[config.mk]
export PLATFORM = asap7
export DESIGN_NAME = dfh_chain_walker
export DESIGN_NICKNAME = d
export VERILOG_FILES = /design/src/rtl/dfh_chain_walker.sv
export SDC_FILE = /design/constraint.sdc
export NUM_CORES = 1
export LEC_CHECK = 0
export BUFFER_PORTS_ARGS = -buffer_cell BUFx2_ASAP7_75t_R
export CAP_MARGIN = 0
export CELL_PAD_IN_SITES_DETAIL_PLACEMENT = 0
export CELL_PAD_IN_SITES_GLOBAL_PLACEMENT = 1
export CORE_MARGIN = 1.5
export CORE_UTILIZATION = 40
export CORNER = WC
export CTS_CLUSTER_SIZE = 10
export DETAILED_ROUTE_END_ITERATION = 6
export PLACE_DENSITY_LB_ADDON = 0.1
export SYNTH_ARGS = -nofsm -noshare
export SYNTH_HDL_FRONTEND = slang
export SYNTH_SLANG_ARGS = --single-unit
[constraint.sdc]
# times in ps, capacitances in fF
create_clock -name clk -period 1076 [get_ports clk]
set_input_delay 161.4 -clock clk [delete_from_list [all_inputs] [get_ports clk]]
set_output_delay 161.4 -clock clk [all_outputs]
set_load 2 [all_outputs]
[src/rtl/dfh_chain_walker.sv]
// ---------------------------------------------------------------------------
// dfh_chain_walker
//
// Walks a Device Feature Header (DFH) linked list in MMIO space. A start pulse
// launches 64-bit reads beginning at base_addr. Each returned DFH is emitted
// as one record on a valid/ready stream. The walker then follows the
// next-DFH byte offset until it reaches an end-of-list (EOL) header or hits
// an error.
//
// DFH layout: [63:60] type, [40] EOL, [39:16] next offset, [11:0] feature ID.
//
// Ports:
//   clk, rst        clock and asynchronous active-high reset
//   start           one-cycle pulse; honoured only while idle
//   base_addr       first DFH byte address (8-byte aligned)
//   busy            a walk is in progress
//   done            one-cycle pulse at the end of a walk
//   error/err_code  sticky result of the last walk; cleared on start
//                   (1 = zero offset without EOL, 2 = MAX_FEATURES exceeded,
//                    3 = response timeout)
//   feature_count   records emitted in the last/current walk
//   rd_req_*        MMIO read request channel (valid/ready, byte address)
//   rd_rsp_*        MMIO read response; accepted only while waiting for one
//   feat_*          discovered feature record stream (valid/ready)
//
// Optional build macro DFH_WALK_RSP_TIMEOUT_EN:
//   When defined, a wait counter aborts the walk with err_code 3 if no read
//   response arrives within RSP_TIMEOUT cycles. When undefined, the walker
//   waits for a response indefinitely.
// ---------------------------------------------------------------------------
module dfh_chain_walker #(
  parameter int ADDR_W       = 32,
  parameter int MAX_FEATURES = 64,
  parameter int RSP_TIMEOUT  = 4096
) (
  input  logic                              clk,
  input  logic                              rst,
  input  logic                              start,
  input  logic [ADDR_W-1:0]                 base_addr,
  output logic                              busy,
  output logic                              done,
  output logic                              error,
  output logic [1:0]                        err_code,
  output logic [$clog2(MAX_FEATURES+1)-1:0] feature_count,
  output logic                              rd_req_valid,
  input  logic                              rd_req_ready,
  output logic [ADDR_W-1:0]                 rd_req_addr,
  input  logic                              rd_rsp_valid,
  input  logic [63:0]                       rd_rsp_data,
  output logic                              feat_valid,
  input  logic                              feat_ready,
  output logic [ADDR_W-1:0]                 feat_addr,
  output logic [63:0]                       feat_dfh,
  output logic [$clog2(MAX_FEATURES)-1:0]   feat_idx
);

  localparam int CNT_W = $clog2(MAX_FEATURES + 1);
  localparam int IDX_W = $clog2(MAX_FEATURES);

  localparam logic [1:0] ERR_ZERO_OFFSET = 2'd1;
  localparam logic [1:0] ERR_TOO_MANY    = 2'd2;
  localparam logic [1:0] ERR_TIMEOUT     = 2'd3;

  typedef enum logic [2:0] {
    IDLE,
    REQ,
    WAIT,
    EMIT,
    CHECK,
    DONE,
    ERR
  } state_t;

  state_t            state;
  logic [ADDR_W-1:0] cur_addr;

  // Fields of the DFH captured into feat_dfh. The header stays in feat_dfh
  // after the record handshake, so CHECK decodes it from there.
  logic              dfh_eol;
  logic [23:0]       dfh_next;
  logic [ADDR_W-1:0] next_addr;

  assign dfh_eol   = feat_dfh[40];
  assign dfh_next  = feat_dfh[39:16];
  // The offset is unsigned and zero-extended; the sum wraps at ADDR_W bits.
  assign next_addr = cur_addr + ADDR_W'(dfh_next);

`ifdef DFH_WALK_RSP_TIMEOUT_EN
  localparam int TMO_W = $clog2(RSP_TIMEOUT + 1);
  localparam logic [TMO_W-1:0] TMO_LAST = TMO_W'(RSP_TIMEOUT - 1);

  logic [TMO_W-1:0] wait_cnt;
`else
  // The timeout length only matters when the timeout counter is built.
  logic unused_rsp_timeout;
  assign unused_rsp_timeout = (RSP_TIMEOUT > 0);
`endif

  // Walker FSM. All outputs are registered here. done defaults low every
  // cycle, so any cycle that raises it produces a single-cycle pulse. busy
  // drops on the same edge that raises done.
  always_ff @(posedge clk or posedge rst) begin
    if (rst) begin
      state         <= IDLE;
      cur_addr      <= '0;
      busy          <= 1'b0;
      done          <= 1'b0;
      error         <= 1'b0;
      err_code      <= 2'd0;
      feature_count <= '0;
      rd_req_valid  <= 1'b0;
      rd_req_addr   <= '0;
      feat_valid    <= 1'b0;
      feat_addr     <= '0;
      feat_dfh      <= '0;
      feat_idx      <= '0;
`ifdef DFH_WALK_RSP_TIMEOUT_EN
      wait_cnt      <= '0;
`endif
    end else begin
      done <= 1'b0;
      case (state)
        IDLE: begin
          if (start) begin
            cur_addr      <= base_addr;
            rd_req_addr   <= base_addr;
            rd_req_valid  <= 1'b1;
            error         <= 1'b0;
            err_code      <= 2'd0;
            feature_count <= '0;
            busy          <= 1'b1;
            state         <= REQ;
          end
        end

        REQ: begin
          // The request address stays put until it is accepted.
          if (rd_req_ready) begin
            rd_req_valid <= 1'b0;
`ifdef DFH_WALK_RSP_TIMEOUT_EN
            wait_cnt     <= '0;
`endif
            state        <= WAIT;
          end
        end

        WAIT: begin
          if (rd_rsp_valid) begin
            feat_dfh   <= rd_rsp_data;
            feat_addr  <= cur_addr;
            feat_idx   <= feature_count[IDX_W-1:0];
            feat_valid <= 1'b1;
            state      <= EMIT;
          end
`ifdef DFH_WALK_RSP_TIMEOUT_EN
          else if (wait_cnt == TMO_LAST) begin
            // No record is emitted for a header that never arrived.
            error    <= 1'b1;
            err_code <= ERR_TIMEOUT;
            done     <= 1'b1;
            busy     <= 1'b0;
            state    <= ERR;
          end else begin
            wait_cnt <= wait_cnt + TMO_W'(1);
          end
`endif
        end

        EMIT: begin
          if (feat_ready) begin
            feat_valid    <= 1'b0;
            feature_count <= feature_count + CNT_W'(1);
            state         <= CHECK;
          end
        end

        CHECK: begin
          // feature_count already includes the record that was just emitted.
          if (dfh_eol) begin
            done  <= 1'b1;
            busy  <= 1'b0;
            state <= DONE;
          end else if (dfh_next == 24'd0) begin
            error    <= 1'b1;
            err_code <= ERR_ZERO_OFFSET;
            done     <= 1'b1;
            busy     <= 1'b0;
            state    <= ERR;
          end else if (feature_count == CNT_W'(MAX_FEATURES)) begin
            error    <= 1'b1;
            err_code <= ERR_TOO_MANY;
            done     <= 1'b1;
            busy     <= 1'b0;
            state    <= ERR;
          end else begin
            cur_addr     <= next_addr;
            rd_req_addr  <= next_addr;
            rd_req_valid <= 1'b1;
            state        <= REQ;
          end
        end

        // Terminal states last one cycle while done pulses. A start pulse
        // seen here is ignored.
        DONE: state <= IDLE;
        ERR:  state <= IDLE;

        default: state <= IDLE;
      endcase
    end
  end

endmodule
# After elaboration in Yosys (flattened, before gate mapping)
# Cells that the tools add are included.
classes:
  n_reduce_logical: 14
  n_eq_ne: 14
  muxes: 43
  n_addsub: 2
ops:
  columns: ["cell", "count"]
  rows:
  - ["$mux 32", 4]
  - ["$pmux 32 s2", 1]
  - ["$add 32x24->32", 1]
  - ["$logic_not 24->1", 1]
  - ["$mux 3", 7]
  - ["$mux 1", 18]
  - ["$pmux 3 s5", 1]
  - ["$mux 7", 2]
  - ["$ne 2x2->1 const B", 7]
  - ["$pmux 7 s2", 1]
  - ["$reduce_and 3->1", 3]
  - ["$mux 2", 4]
  - ["$reduce_and 4->1", 2]
  - ["$add 7x1->7 const B", 1]
  - ["$eq 7x7->1 const B", 1]
  - ["$eq 3x2->1 const B", 2]
  - ["$pmux 1 s2", 3]
  - ["$reduce_and 6->1", 1]
  - ["$reduce_bool 2->1", 3]
  - ["$reduce_and 5->1", 1]
  - ["$ne 4x4->1 const B", 1]
  - ["$pmux 2 s2", 1]
  - ["$eq 3x1->1 const B", 1]
  - ["$eq 3x3->1 const B", 1]
  - ["other kinds (5)", 5]
word_totals:
  in_bits: 102
  wordCells: 85
  ff_bits: 151

# Longest topological paths before layout
# Gate-level depths: netlist of the first run.
logic_depth:
  word_depth: 5
  ltp_mapped: 10
  depth_no_buf: 9

# Worst setup path before layout of the first run
# OpenSTA, ideal clock, no wires.
synth_path:
  path_kind: "register to register"
  start: "register cur_addr[1]"
  end: "register cur_addr[24]"
  t_arrival_ps: 526.4
  n_path_buf: 1
  path_stages_with_launch: 11
  period_less_slack_ps: 559.6
  path_slack_ps: 516.4
  path_cell_list: "DFFASRHQNx1 > INVx1 > FAx1 > OA21x2 > OAI22x1 > AO211x2 > AO211x2 > AO21x1 > AO21x1 > OA211x2 > BUFx2"
synth_via:
  elab_chain_cells: 5
synth_rtl:
  columns: ["item", "line_no", "source"]
  rows:
  - ["start: declaration", "75", "logic [ADDR_W-1:0] cur_addr;"]
  - ["start signal: assignment", "125", "cur_addr <= base_addr;"]
  - ["start signal: assignment", "196", "cur_addr <= next_addr;"]
  - ["$add 32x24->32", "86", "assign next_addr = cur_addr + ADDR_W'(dfh_next);"]
  - ["$mux 32", "189", "end else if (feature_count == CNT_W'(MAX_FEATURES)) begin"]
  - ["$mux 32", "183", "end else if (dfh_next == 24'd0) begin"]
  - ["$mux 32", "179", "if (dfh_eol) begin"]
  - ["$pmux 32 s2", "122", "case (state)"]
# No other way between the ends. The select of a mux whose other input is x is not followed.
# A chain may end at the register's enable or synchronous reset.

# Final worst setup path of the first run
layout_path:
  start: "register state[1]"
  end: "register cur_addr[4]"
layout_via:
  elab_chain_cells: 3
  word_cells_on_any_way: 9
layout_rtl:
  columns: ["item", "line_no", "source"]
  rows:
  - ["start: declaration", "74", "state_t state;"]
  - ["start signal: assignment", "104", "state <= IDLE;"]
  - ["start signal: assignment", "132", "state <= REQ;"]
  - ["start signal: assignment", "143", "state <= WAIT;"]
  - ["$eq 3x3->1 or $logic_not 3->1 (tied branches)", "122", null]
  - ["$ne 2x2->1 (no source line) or $reduce_bool 2->1 (tied branches)", null, null]
  - ["$reduce_and 5->1 (no source line)", null, null]
# Parallel ways exist; a longest one is shown, timed or not.

==> flow_summary.json, run 1 <==
{
  "status": "finished clean",
  "wl_per_cell_um": 2.52,
  "clk_latency_ps": 129,
  "h-tree-depth": 4,
  "skew_ps": 8.58,
  "cts_root_buffer": "BUFx4",
  "synth_area_um2": 149,
  "overflow": 0,
  "viasPerCell": 7.12,
  "netlist_top_cells_area": "DFFASRHQNx1, OA21x2, INVx1",
  "numCtsBuffers": 17,
  "maxCapViolCount": 0,
  "placed_area_um2": 169,
  "antenna_left": 0,
  "max_slew.worst_pin.slew_ps": 269,
  "die_area_um2": 496,
  "start_kind": "flop",
  "path_class": "reg2reg",
  "relSlewSlack_pct": 15.8,
  "finalPower_w": 0.00107,
  "num_rows": 70,
  "p_per_area_nw_per_um2": 6140,
  "post_cts_resized": 0,
  "hold_path_class": "in2reg",
  "cts_tree": "done",
  "worstPathArrival_ps": 823,
  "critPathLaunch": "state[1]",
  "drt-pass1-iter-count": 6,
  "cts_setup_buffers": 0,
  "syn_inst": 1120,
  "slew_violations": 0,
  "die_w_um": 22.3,
  "yosysWarnings": 1,
  "io_buffers": 249,
  "nets": 1548,
  "path_cells": "NAND2x1 > AO21x1 > INVx1 > AND2x4 > OA211x2 > AOI21x1",
  "worst_setup_path_end_kind": "flop",
  "syn_avg_cell_area_um2": 0.133,
  "clk_pin_slew_ps": 25,
  "gp_congestion": 0.582,
  "grt_max_degree": 101,
  "remaining_drc_errors": 0,
  "hpwlAfterDp_um": 3130,
  "vias": 11400,
  "drive_above_1_share_pct": 43.1,
  "drtIter0Drc": 192,
  "reg2reg_from": "state[1]",
  "cpPeakStageDelay_ps": 162,
  "rsz0062_at_grt": "no",
  "finalSetupViolations": 0,
  "die_y_um": 22.3,
  "synth_seq_area_share_pct": 38.5,
  "total_leakage_power_nw": 1640,
  "cts_buffer_depth": 2,
  "synth_top_cell_area_share_pct": 38.5,
  "synth_cell_types": 48,
  "max_freq_mhz": 1370,
  "grt_pass1_wl_um": 5990,
  "final-hold-violation-count": 0,
  "hold_start": "rd_rsp_data[24]",
  "required_ps": 1168,
  "fillCellCount": 2095,
  "start_util_pct": 40.9,
  "ff2ff_path_depth": 6,
  "grt_pass1_vias": 10200,
  "stdcell_area_um2": 174,
  "cts.sinks": 151,
  "whs_path_depth": 2,
  "yosys.area.top_type": "DFFASRHQNx1",
  "synth-seq-cells": 151,
  "vdd_drop_max_uv": 1630,
  "tns_ps": 0,
  "grt_usage_pct": 9.59,
  "num_antenna_cells": 0,
  "wirelength_um": 4020,
  "post-route-min-period_ps": 732,
  "ios": 250,
  "path_max_fanout": 29,
  "cts_hold_buf": 0,
  "finalCritPeriodShare_pct": 68.0,
  "cp_slowest_cell": "DFFASRHQNx1",
  "core-area_um2": 363,
  "synthToLayoutAreaGrowth_pct": 17.2
}
## cell families (layout without fill, tap and decap cells)
logic type | after synthesis | in the layout | share of synthesized area (%)
DFF | 151 | 151 | 38.5
and+or+nand+nor | 350 | 350 | 21.6
AOI/OAI and AO/OA | 294 | 294 | 23.3
buffers and inverters | 272 | 460 | 11.2
xor gates and xnor gates | 39 | 39 | 4.23
other | 1 | 151 | 0.0294
adders and majority gates | 13 | 13 | 1.20
## layout make-up
| type | instances | area (um2) | share of cell area (%) |
|---|---|---|---|
| clock buffer | 20 | 3.95 | 2.27 |
| clock inverter | 12 | 1.12 | 0.645 |
| inverter | 170 | 7.49 | 4.30 |
| multi-input combinational | 696 | 74.7 | 42.9 |
| sequential | 151 | 57.2 | 32.9 |
| tap | 140 | 4.08 | 2.34 |
| tie | 151 | 6.60 | 3.79 |
| timing repair buffer | 258 | 19.0 | 10.9 |
## report_power, final
part           switching, W  leakage [nW]  internal [W]
logic              0.000324          1160      0.000318
clock network     0.0000549           100     0.0000647
registers         0.0000774           386      0.000228
## stage by stage
step	hold WS (ps)	worst slack (ps)	util, %	std cells
after floorplan	79.7	192	-	1270
after global placement	84.3	369	46.5	1566
after detailed placement	84.9	358	46.5	1566
after CTS	57.7	354	47.9	1598
after global routing	53.2	324	47.9	1598
final	65.6	344	47.9	1598
## cells in the mapped netlist, drive strengths merged
master	count
OA211	17
AO32	14
OAI22	11
OR2	83
NAND2	78
MAJ	12
DFFASRHQN	151
NOR3	1
OA21	128
XOR2	22
AO222	1
AO211	7
OR5	4
AND3	30
OA222	2
XNOR2	17
INV	170
OA22	6
AO21	29
NAND3	3
OR4	15
AOI21	12
NOR2	19
AO221	6
BUF	102
OAI21	25
OA31	3
OR3	38
AO22	16
AOI22	6
AND5	4
AND2	35
OA33	3
AOI221	2
FA	1
TIEHI	1
AOI211	6
AND4	40
## critical path: cells and delay by family, from the launching register on
family | cells | cell delay [ps]
compound gates | 3 | 215
simple gates | 2 | 174
flops | 1 | 162
buf+inv | 1 | 128
## final timing paths
path	endpoint	slack, ps
max	cur_addr[4]	344
min	feat_dfh[24]	66
max reg2reg	cur_addr[4]	344
min reg2reg	feat_valid	85
max in group asynchronous	cur_addr[4]	762
min in group asynchronous	feat_dfh[53]	79
## sequential cells by signal, indices dropped and copies added (netlist names)
register and count:
feat_idx 6, rd_req_valid 1, feat_dfh 64, busy 1, err_code 2, state 3
feat_addr 32, feature_count 7, error 1, cur_addr 32, done 1, feat_valid 1
## layout by cell type, fill, tap and decap left out, drive strengths merged, types with 35 or more instances in the layout
cell type	synthesis	routed
DFFASRHQN	151	151
INV	170	182
NAND2	78	78
TIEHI	1	151
OR2	83	83
OA21	128	128
AND2	35	35
BUF	102	278
OR3	38	38
AND4	40	40
## layer usage
layer	wire length [um]	GRT usage, %	vias up
M7	0	0	-
M6	0	0	0
M5	133	2.78	0
M4	425	4.85	143
M3	1850	18.1	649
M2	1610	21.5	6350
M1	-	-	4238
(Power assumes the default switching activity.)
==> run 2, diff against run 1 <==
Clock period 1076 ps to 648 ps, I/O delays scaled along.
==> flow_summary.json, run 2 (synthesized netlist as in run 1, its figures left out) <==
{
  "clk_pin_slew_ps": 23,
  "hold_path_class": "in2reg",
  "cts_root_buffer": "BUFx4",
  "total_leakage_power_nw": 1750,
  "max_slew.worst_pin.slew_ps": 224,
  "stdcell_area_um2": 182,
  "whs_path_depth": 2,
  "final_common_cell": "BUFx2",
  "ios": 250,
  "path_cells": "XOR2x1 > AND4x1 > AOI211x1 > OA211x2 > OA211x2 > XNOR2x2 > OA21x2",
  "top_usage_layer": "M2",
  "drt-pass1-iter-count": 4,
  "drive_above_1_share_pct": 46.6,
  "fillCellCount": 2083,
  "grt_pass1_vias": 10700,
  "h-tree-depth": 4,
  "cpPeakStageDelay_ps": 130,
  "cts_tree": "done",
  "die_y_um": 22.3,
  "remaining_drc_errors": 0,
  "drtIter0Drc": 269,
  "wirelength_um": 4140,
  "cp_slowest_cell": "DFFASRHQNx1",
  "placed_area_um2": 172,
  "maxCapViolCount": 0,
  "wl_per_cell_um": 2.44,
  "core-area_um2": 363,
  "max_freq_mhz": 1730,
  "rsz0062_at_grt": "no",
  "start_util_pct": 40.9,
  "use_m4_pct": 4.33,
  "skew_ps": 8.23,
  "finalSetupViolations": 0,
  "cts.sinks": 151,
  "vias": 12000,
  "num_antenna_cells": 0,
  "required_ps": 742,
  "vdd_drop_max_uv": 2950,
  "relSlewSlack_pct": 30.1,
  "cts_buffer_depth": 2,
  "post-route-min-period_ps": 577,
  "slew_violations": 0,
  "largest_reg_flops": 64,
  "path_class": "reg2reg",
  "post_cts_resized": 0,
  "numCtsBuffers": 17,
  "worstPathArrival_ps": 672,
  "largestRegisters": "feat_dfh (64), cur_addr (32), feat_addr (32)",
  "antenna_left": 0,
  "worst_setup_path_end_kind": "flop",
  "start_kind": "flop",
  "top_register": "feat_dfh",
  "gr-usage-m2_pct": 22.5,
  "hpwlAfterDp_um": 3160,
  "num_rows": 70,
  "final_cell_mix": "BUFx2, INVx1, DFFASRHQNx1, TIEHIx1, OA21x2",
  "gp_congestion": 0.571,
  "status": "finished clean",
  "multi_input_area_um2": 74.7,
  "crit_family": "compound AO/OA/AOI/OAI gates",
  "final-hold-violation-count": 0,
  "grt_max_degree": 80,
  "ff2ff_path_depth": 7,
  "reg2reg_from": "cur_addr[4]",
  "clk_latency_ps": 128,
  "nets": 1646,
  "viasPerCell": 7.10,
  "crit_cells": 7,
  "finalCritPeriodShare_pct": 89.1,
  "overflow": 0,
  "ff_latch_area_um2": 57.2,
  "crit_buf_inv": 0,
  "die_w_um": 22.3,
  "grt_usage_pct": 9.87,
  "tns_ps": 0,
  "synthToLayoutAreaGrowth_pct": 22.3,
  "p_per_area_nw_per_um2": 9960,
  "io_buffers": 249,
  "die_area_um2": 496,
  "crit_top_cell": "OA211x2",
  "hold_start": "start",
  "grt_pass1_wl_um": 6200,
  "grt.m3_usage_pct": 18.7,
  "path_max_fanout": 10,
  "critPathLaunch": "cur_addr[4]"
}
-- run 2: cell count changes in the layout (fill, tap and decap cells not counted) --
cell    previous run  this run
INVx4              2         1
BUFx10            18        20
BUFx8              1         3
INVx6              2         1
BUFx2            254       350
INVx5              5         0
BUFx3              2         3
BUFx6f             1         4
-- run 2: layout make-up --
class                      count  area share [%]
multi-input combinational    696            41.1
clock buffer                  26            2.67
timing repair buffer         356            14.5
sequential                   151            31.5
clock inverter                 5           0.209
tap                          140            2.25
inverter                     170            4.14
tie                          151            3.63
-- run 2: power by group --
part           switching, W  internal (W)  total (W)
clock             0.0000825      0.000122   0.000205
combinational      0.000579      0.000549    0.00113
sequential        0.0000973      0.000378   0.000476
-- run 2: metrics by stage --
step | hold WS (ps) | total power, W | std cells | utilization [%] | worst slack [ps]
final | 20.6 | 0.00181 | 1695 | 50.0 | 70.5
after CTS | 0.913 | 0.00182 | 1692 | 50.0 | 72.3
after global routing | 11.1 | 0.00189 | 1695 | 50.0 | 52.9
after detailed placement | 84.5 | 0.00161 | 1597 | 47.2 | 77.5
after global placement | 84.0 | 0.00160 | 1597 | 47.2 | 83.9
after floorplan | 79.7 | 0.00141 | 1270 | - | 88.4
-- run 2: what timing repair did --
item | CTS | global route
hold buffers | 64 | 3
setup buffers | 0 | 0
endpoints found under the setup margin | 0 | 0
hold endpoints to repair | 65 | 3
-- run 2: worst reg2reg max path, stage delays in order (launching register included) --
cell	delay, ps
DFFASRHQNx1	130
XOR2x1	69
AND4x1	64
AOI211x1	47
OA211x2	90
OA211x2	71
XNOR2x2	44
OA21x2	30
-- run 2: metal layers --
metal | up-vias | wire, um
M1 | 4434 | -
M2 | 6743 | 1640
M3 | 713 | 1910
M4 | 146 | 435
M5 | 0 | 154
M6 | 0 | 0
M7 | - | 0
-- run 2: worst paths after layout --
| kind | endpoint | slack [ps] |
|---|---|---|
| max in group asynchronous | feat_addr[6] | 429 |
| worst max register to register | cur_addr[21] | 71 |
| worst min-delay path | busy | 21 |
| worst min register to register | feat_valid | 85 |
| worst max-delay path | cur_addr[21] | 71 |
| min in group asynchronous | feat_dfh[57] | 27 |
==> run 3, diff against run 2 <==
Settings changed: ABC_AREA from default to 1, GPL_TIMING_DRIVEN from default to 0.
==> flow_summary.json, run 3 <==
{
  "yosysWarnings": 1,
  "drt-pass1-iter-count": 4,
  "reg2reg_from": "state[1]",
  "io_buffers": 249,
  "maxCapViolCount": 0,
  "cts_buffer_depth": 2,
  "finalCritPeriodShare_pct": 94.7,
  "p_clk_share_pct": 11.7,
  "tns_ps": 0,
  "synth.most_common_cell": "INVx1",
  "clk_pin_slew_ps": 26,
  "die_area_um2": 517,
  "synthToLayoutAreaGrowth_pct": 24.3,
  "status": "finished clean",
  "num_antenna_cells": 0,
  "synth_area_um2": 156,
  "p_per_area_nw_per_um2": 8810,
  "worstPathArrival_ps": 710,
  "die_y_um": 22.7,
  "p_seq_share_pct": 23.3,
  "final-hold-violation-count": 0,
  "nets": 1817,
  "switching_share_pct": 48.3,
  "relSlewSlack_pct": 52.5,
  "largestRegisters": "feat_dfh (64), cur_addr (32), feat_addr (32)",
  "total_leakage_power_nw": 1910,
  "required_ps": 744,
  "hold_start": "rd_rsp_data[2]",
  "final_cell_mix": "BUFx2, INVx1, DFFASRHQNx1, TIEHIx1, AO21x1",
  "skew_ps": 8.93,
  "crit_buf_inv": 2,
  "finalPower_w": 0.00171,
  "syn_inst": 1261,
  "clk_latency_ps": 131,
  "synth_commonest_cells": "INVx1, DFFASRHQNx1, AO21x1",
  "start_util_pct": 40.6,
  "finalWorstSetupSlack_ps": 34.2,
  "cpPeakStageDelay_ps": 115,
  "hpwlAfterDp_um": 3700,
  "max_freq_mhz": 1630,
  "max_slew.worst_pin.slew_ps": 152,
  "path_max_fanout": 10,
  "yosys.area.top_type": "DFFASRHQNx1",
  "p_comb_share_pct": 65.0,
  "antenna_left": 0,
  "drtIter0Drc": 167,
  "crit_top_cell": "OAI21x1",
  "core-area_um2": 383,
  "wl_per_cell_um": 2.43,
  "ys.flop_type": "DFFASRHQNx1",
  "finalSetupViolations": 0,
  "async_reset_ff_share_pct": 100,
  "path_cells": "NAND2x1 > NOR2x1 > INVx1 > AOI21x1 > NOR2x2 > BUFx3 > OAI21x1 > OAI21x1",
  "syn_avg_cell_area_um2": 0.123,
  "grt_usage_pct": 10.6,
  "numCtsBuffers": 17,
  "grt_pass1_vias": 11400,
  "worst_setup_path_end_kind": "flop",
  "cts_root_buffer": "BUFx4",
  "dp_slack_ps": 35.9,
  "power_switching_w": 0.000824,
  "wirelength_um": 4540,
  "die_w_um": 22.7,
  "drive_above_1_share_pct": 27.2,
  "rsz0062_at_grt": "no",
  "synth_top_cell_area_share_pct": 36.8,
  "vias": 12700,
  "largest_reg_flops": 64,
  "overflow": 0,
  "crit_family": "simple AND/OR/NAND/NOR gates",
  "post-route-util_pct": 50.5,
  "path_class": "reg2reg",
  "slew_violations": 0,
  "cp_slowest_cell": "DFFASRHQNx1",
  "h-tree-depth": 4,
  "remaining_drc_errors": 0,
  "start_kind": "flop",
  "vdd_drop_max_uv": 2420,
  "cts_tree": "done",
  "viasPerCell": 6.79,
  "synth_seq_area_share_pct": 36.8,
  "cts.sinks": 151,
  "gp_congestion": 0.578,
  "top_register": "feat_dfh",
  "hold_path_class": "in2reg",
  "synth_cell_types": 31,
  "ios": 250,
  "final_common_cell": "BUFx2",
  "p_int_w": 0.000879,
  "synth-seq-cells": 151,
  "post-route-min-period_ps": 614,
  "grt_max_degree": 49,
  "num_rows": 72,
  "netlist_top_cells_area": "DFFASRHQNx1, OAI21x1, AOI21x1",
  "critPathLaunch": "state[1]",
  "grt_pass1_wl_um": 6640
}
==> run 3: layout make-up <==
class                   count  area [um2]
fillers                  2295         190
plain buffers              70        5.34
flip-flops and latches    151        57.2
tie cells                 151        6.60
multi-input cells         800        82.5
clock buffers              24        4.32
clock inverters             8       0.962
well taps                 144        4.20
inverters                 239        10.6
repair buffers            284        21.7
==> run 3: worst register-to-register path: stages (launching register included) <==
cell	delay [ps]
DFFASRHQNx1	115
NAND2x1	50
NOR2x1	61
INVx1	84
AOI21x1	74
NOR2x2	55
BUFx3	74
OAI21x1	44
OAI21x1	24
==> run 3: cells by family after synthesis <==
logic type	share of synthesized area, %
adder cells (fa/ha/maj)	1.14
AND/OR/NAND/NOR	22.0
other	0.0281
flip-flops	36.8
AO/OA/AOI/OAI	25.1
buffers and inverters	10.2
XOR/XNOR	4.74
==> run 3: power groups by stage <==
stage	logic (W)	registers [W]	clock network, W
after detailed placement	0.00111	0.000401	0
after CTS	0.00111	0.000397	0.000204
after global placement	0.00110	0.000401	0
after floorplan	0.000868	0.000393	0
final	0.00111	0.000397	0.000200
after global routing	0.00117	0.000402	0.000212
==> run 3: timing repair <==
item	4_1_cts	5_1_grt
setup buffers	0	0
hold buffers	27	5
resized for setup	0	0
endpoints found under the hold margin	47	10
==> run 3: through the flow <==
stage | instances | hold WS [ps] | instance area [um2]
finish | 1871 | 12.7 | 193
global route | 1871 | 0.0368 | 193
CTS | 1866 | 1.60 | 193
detailed placement | 1807 | 84.5 | 186
global placement | 1804 | 83.5 | 185
floorplan | 1411 | 80.1 | 162
==> run 3: layer usage <==
| metal | global-route usage [%] | vias to the layer above | wire length [um] |
|---|---|---|---|
| M5 | 3.04 | 0 | 184 |
| M2 | 24.5 | 7068 | 1830 |
| M4 | 3.90 | 154 | 428 |
| M6 | 0 | 0 | 0 |
| M7 | 0 | - | 0 |
| M3 | 20.4 | 697 | 2100 |
| M1 | - | 4778 | - |
==> run 3: final timing paths <==
kind,end,slack (ps),cells past startpoint
max in group asynchronous,feat_addr[16],442,6
hold / removal,feat_dfh[2],13,3
setup / recovery,cur_addr[11],34,8
min in group asynchronous,feat_dfh[13],35,4
hold reg to reg,err_code[1],85,1
setup reg to reg,cur_addr[11],34,8
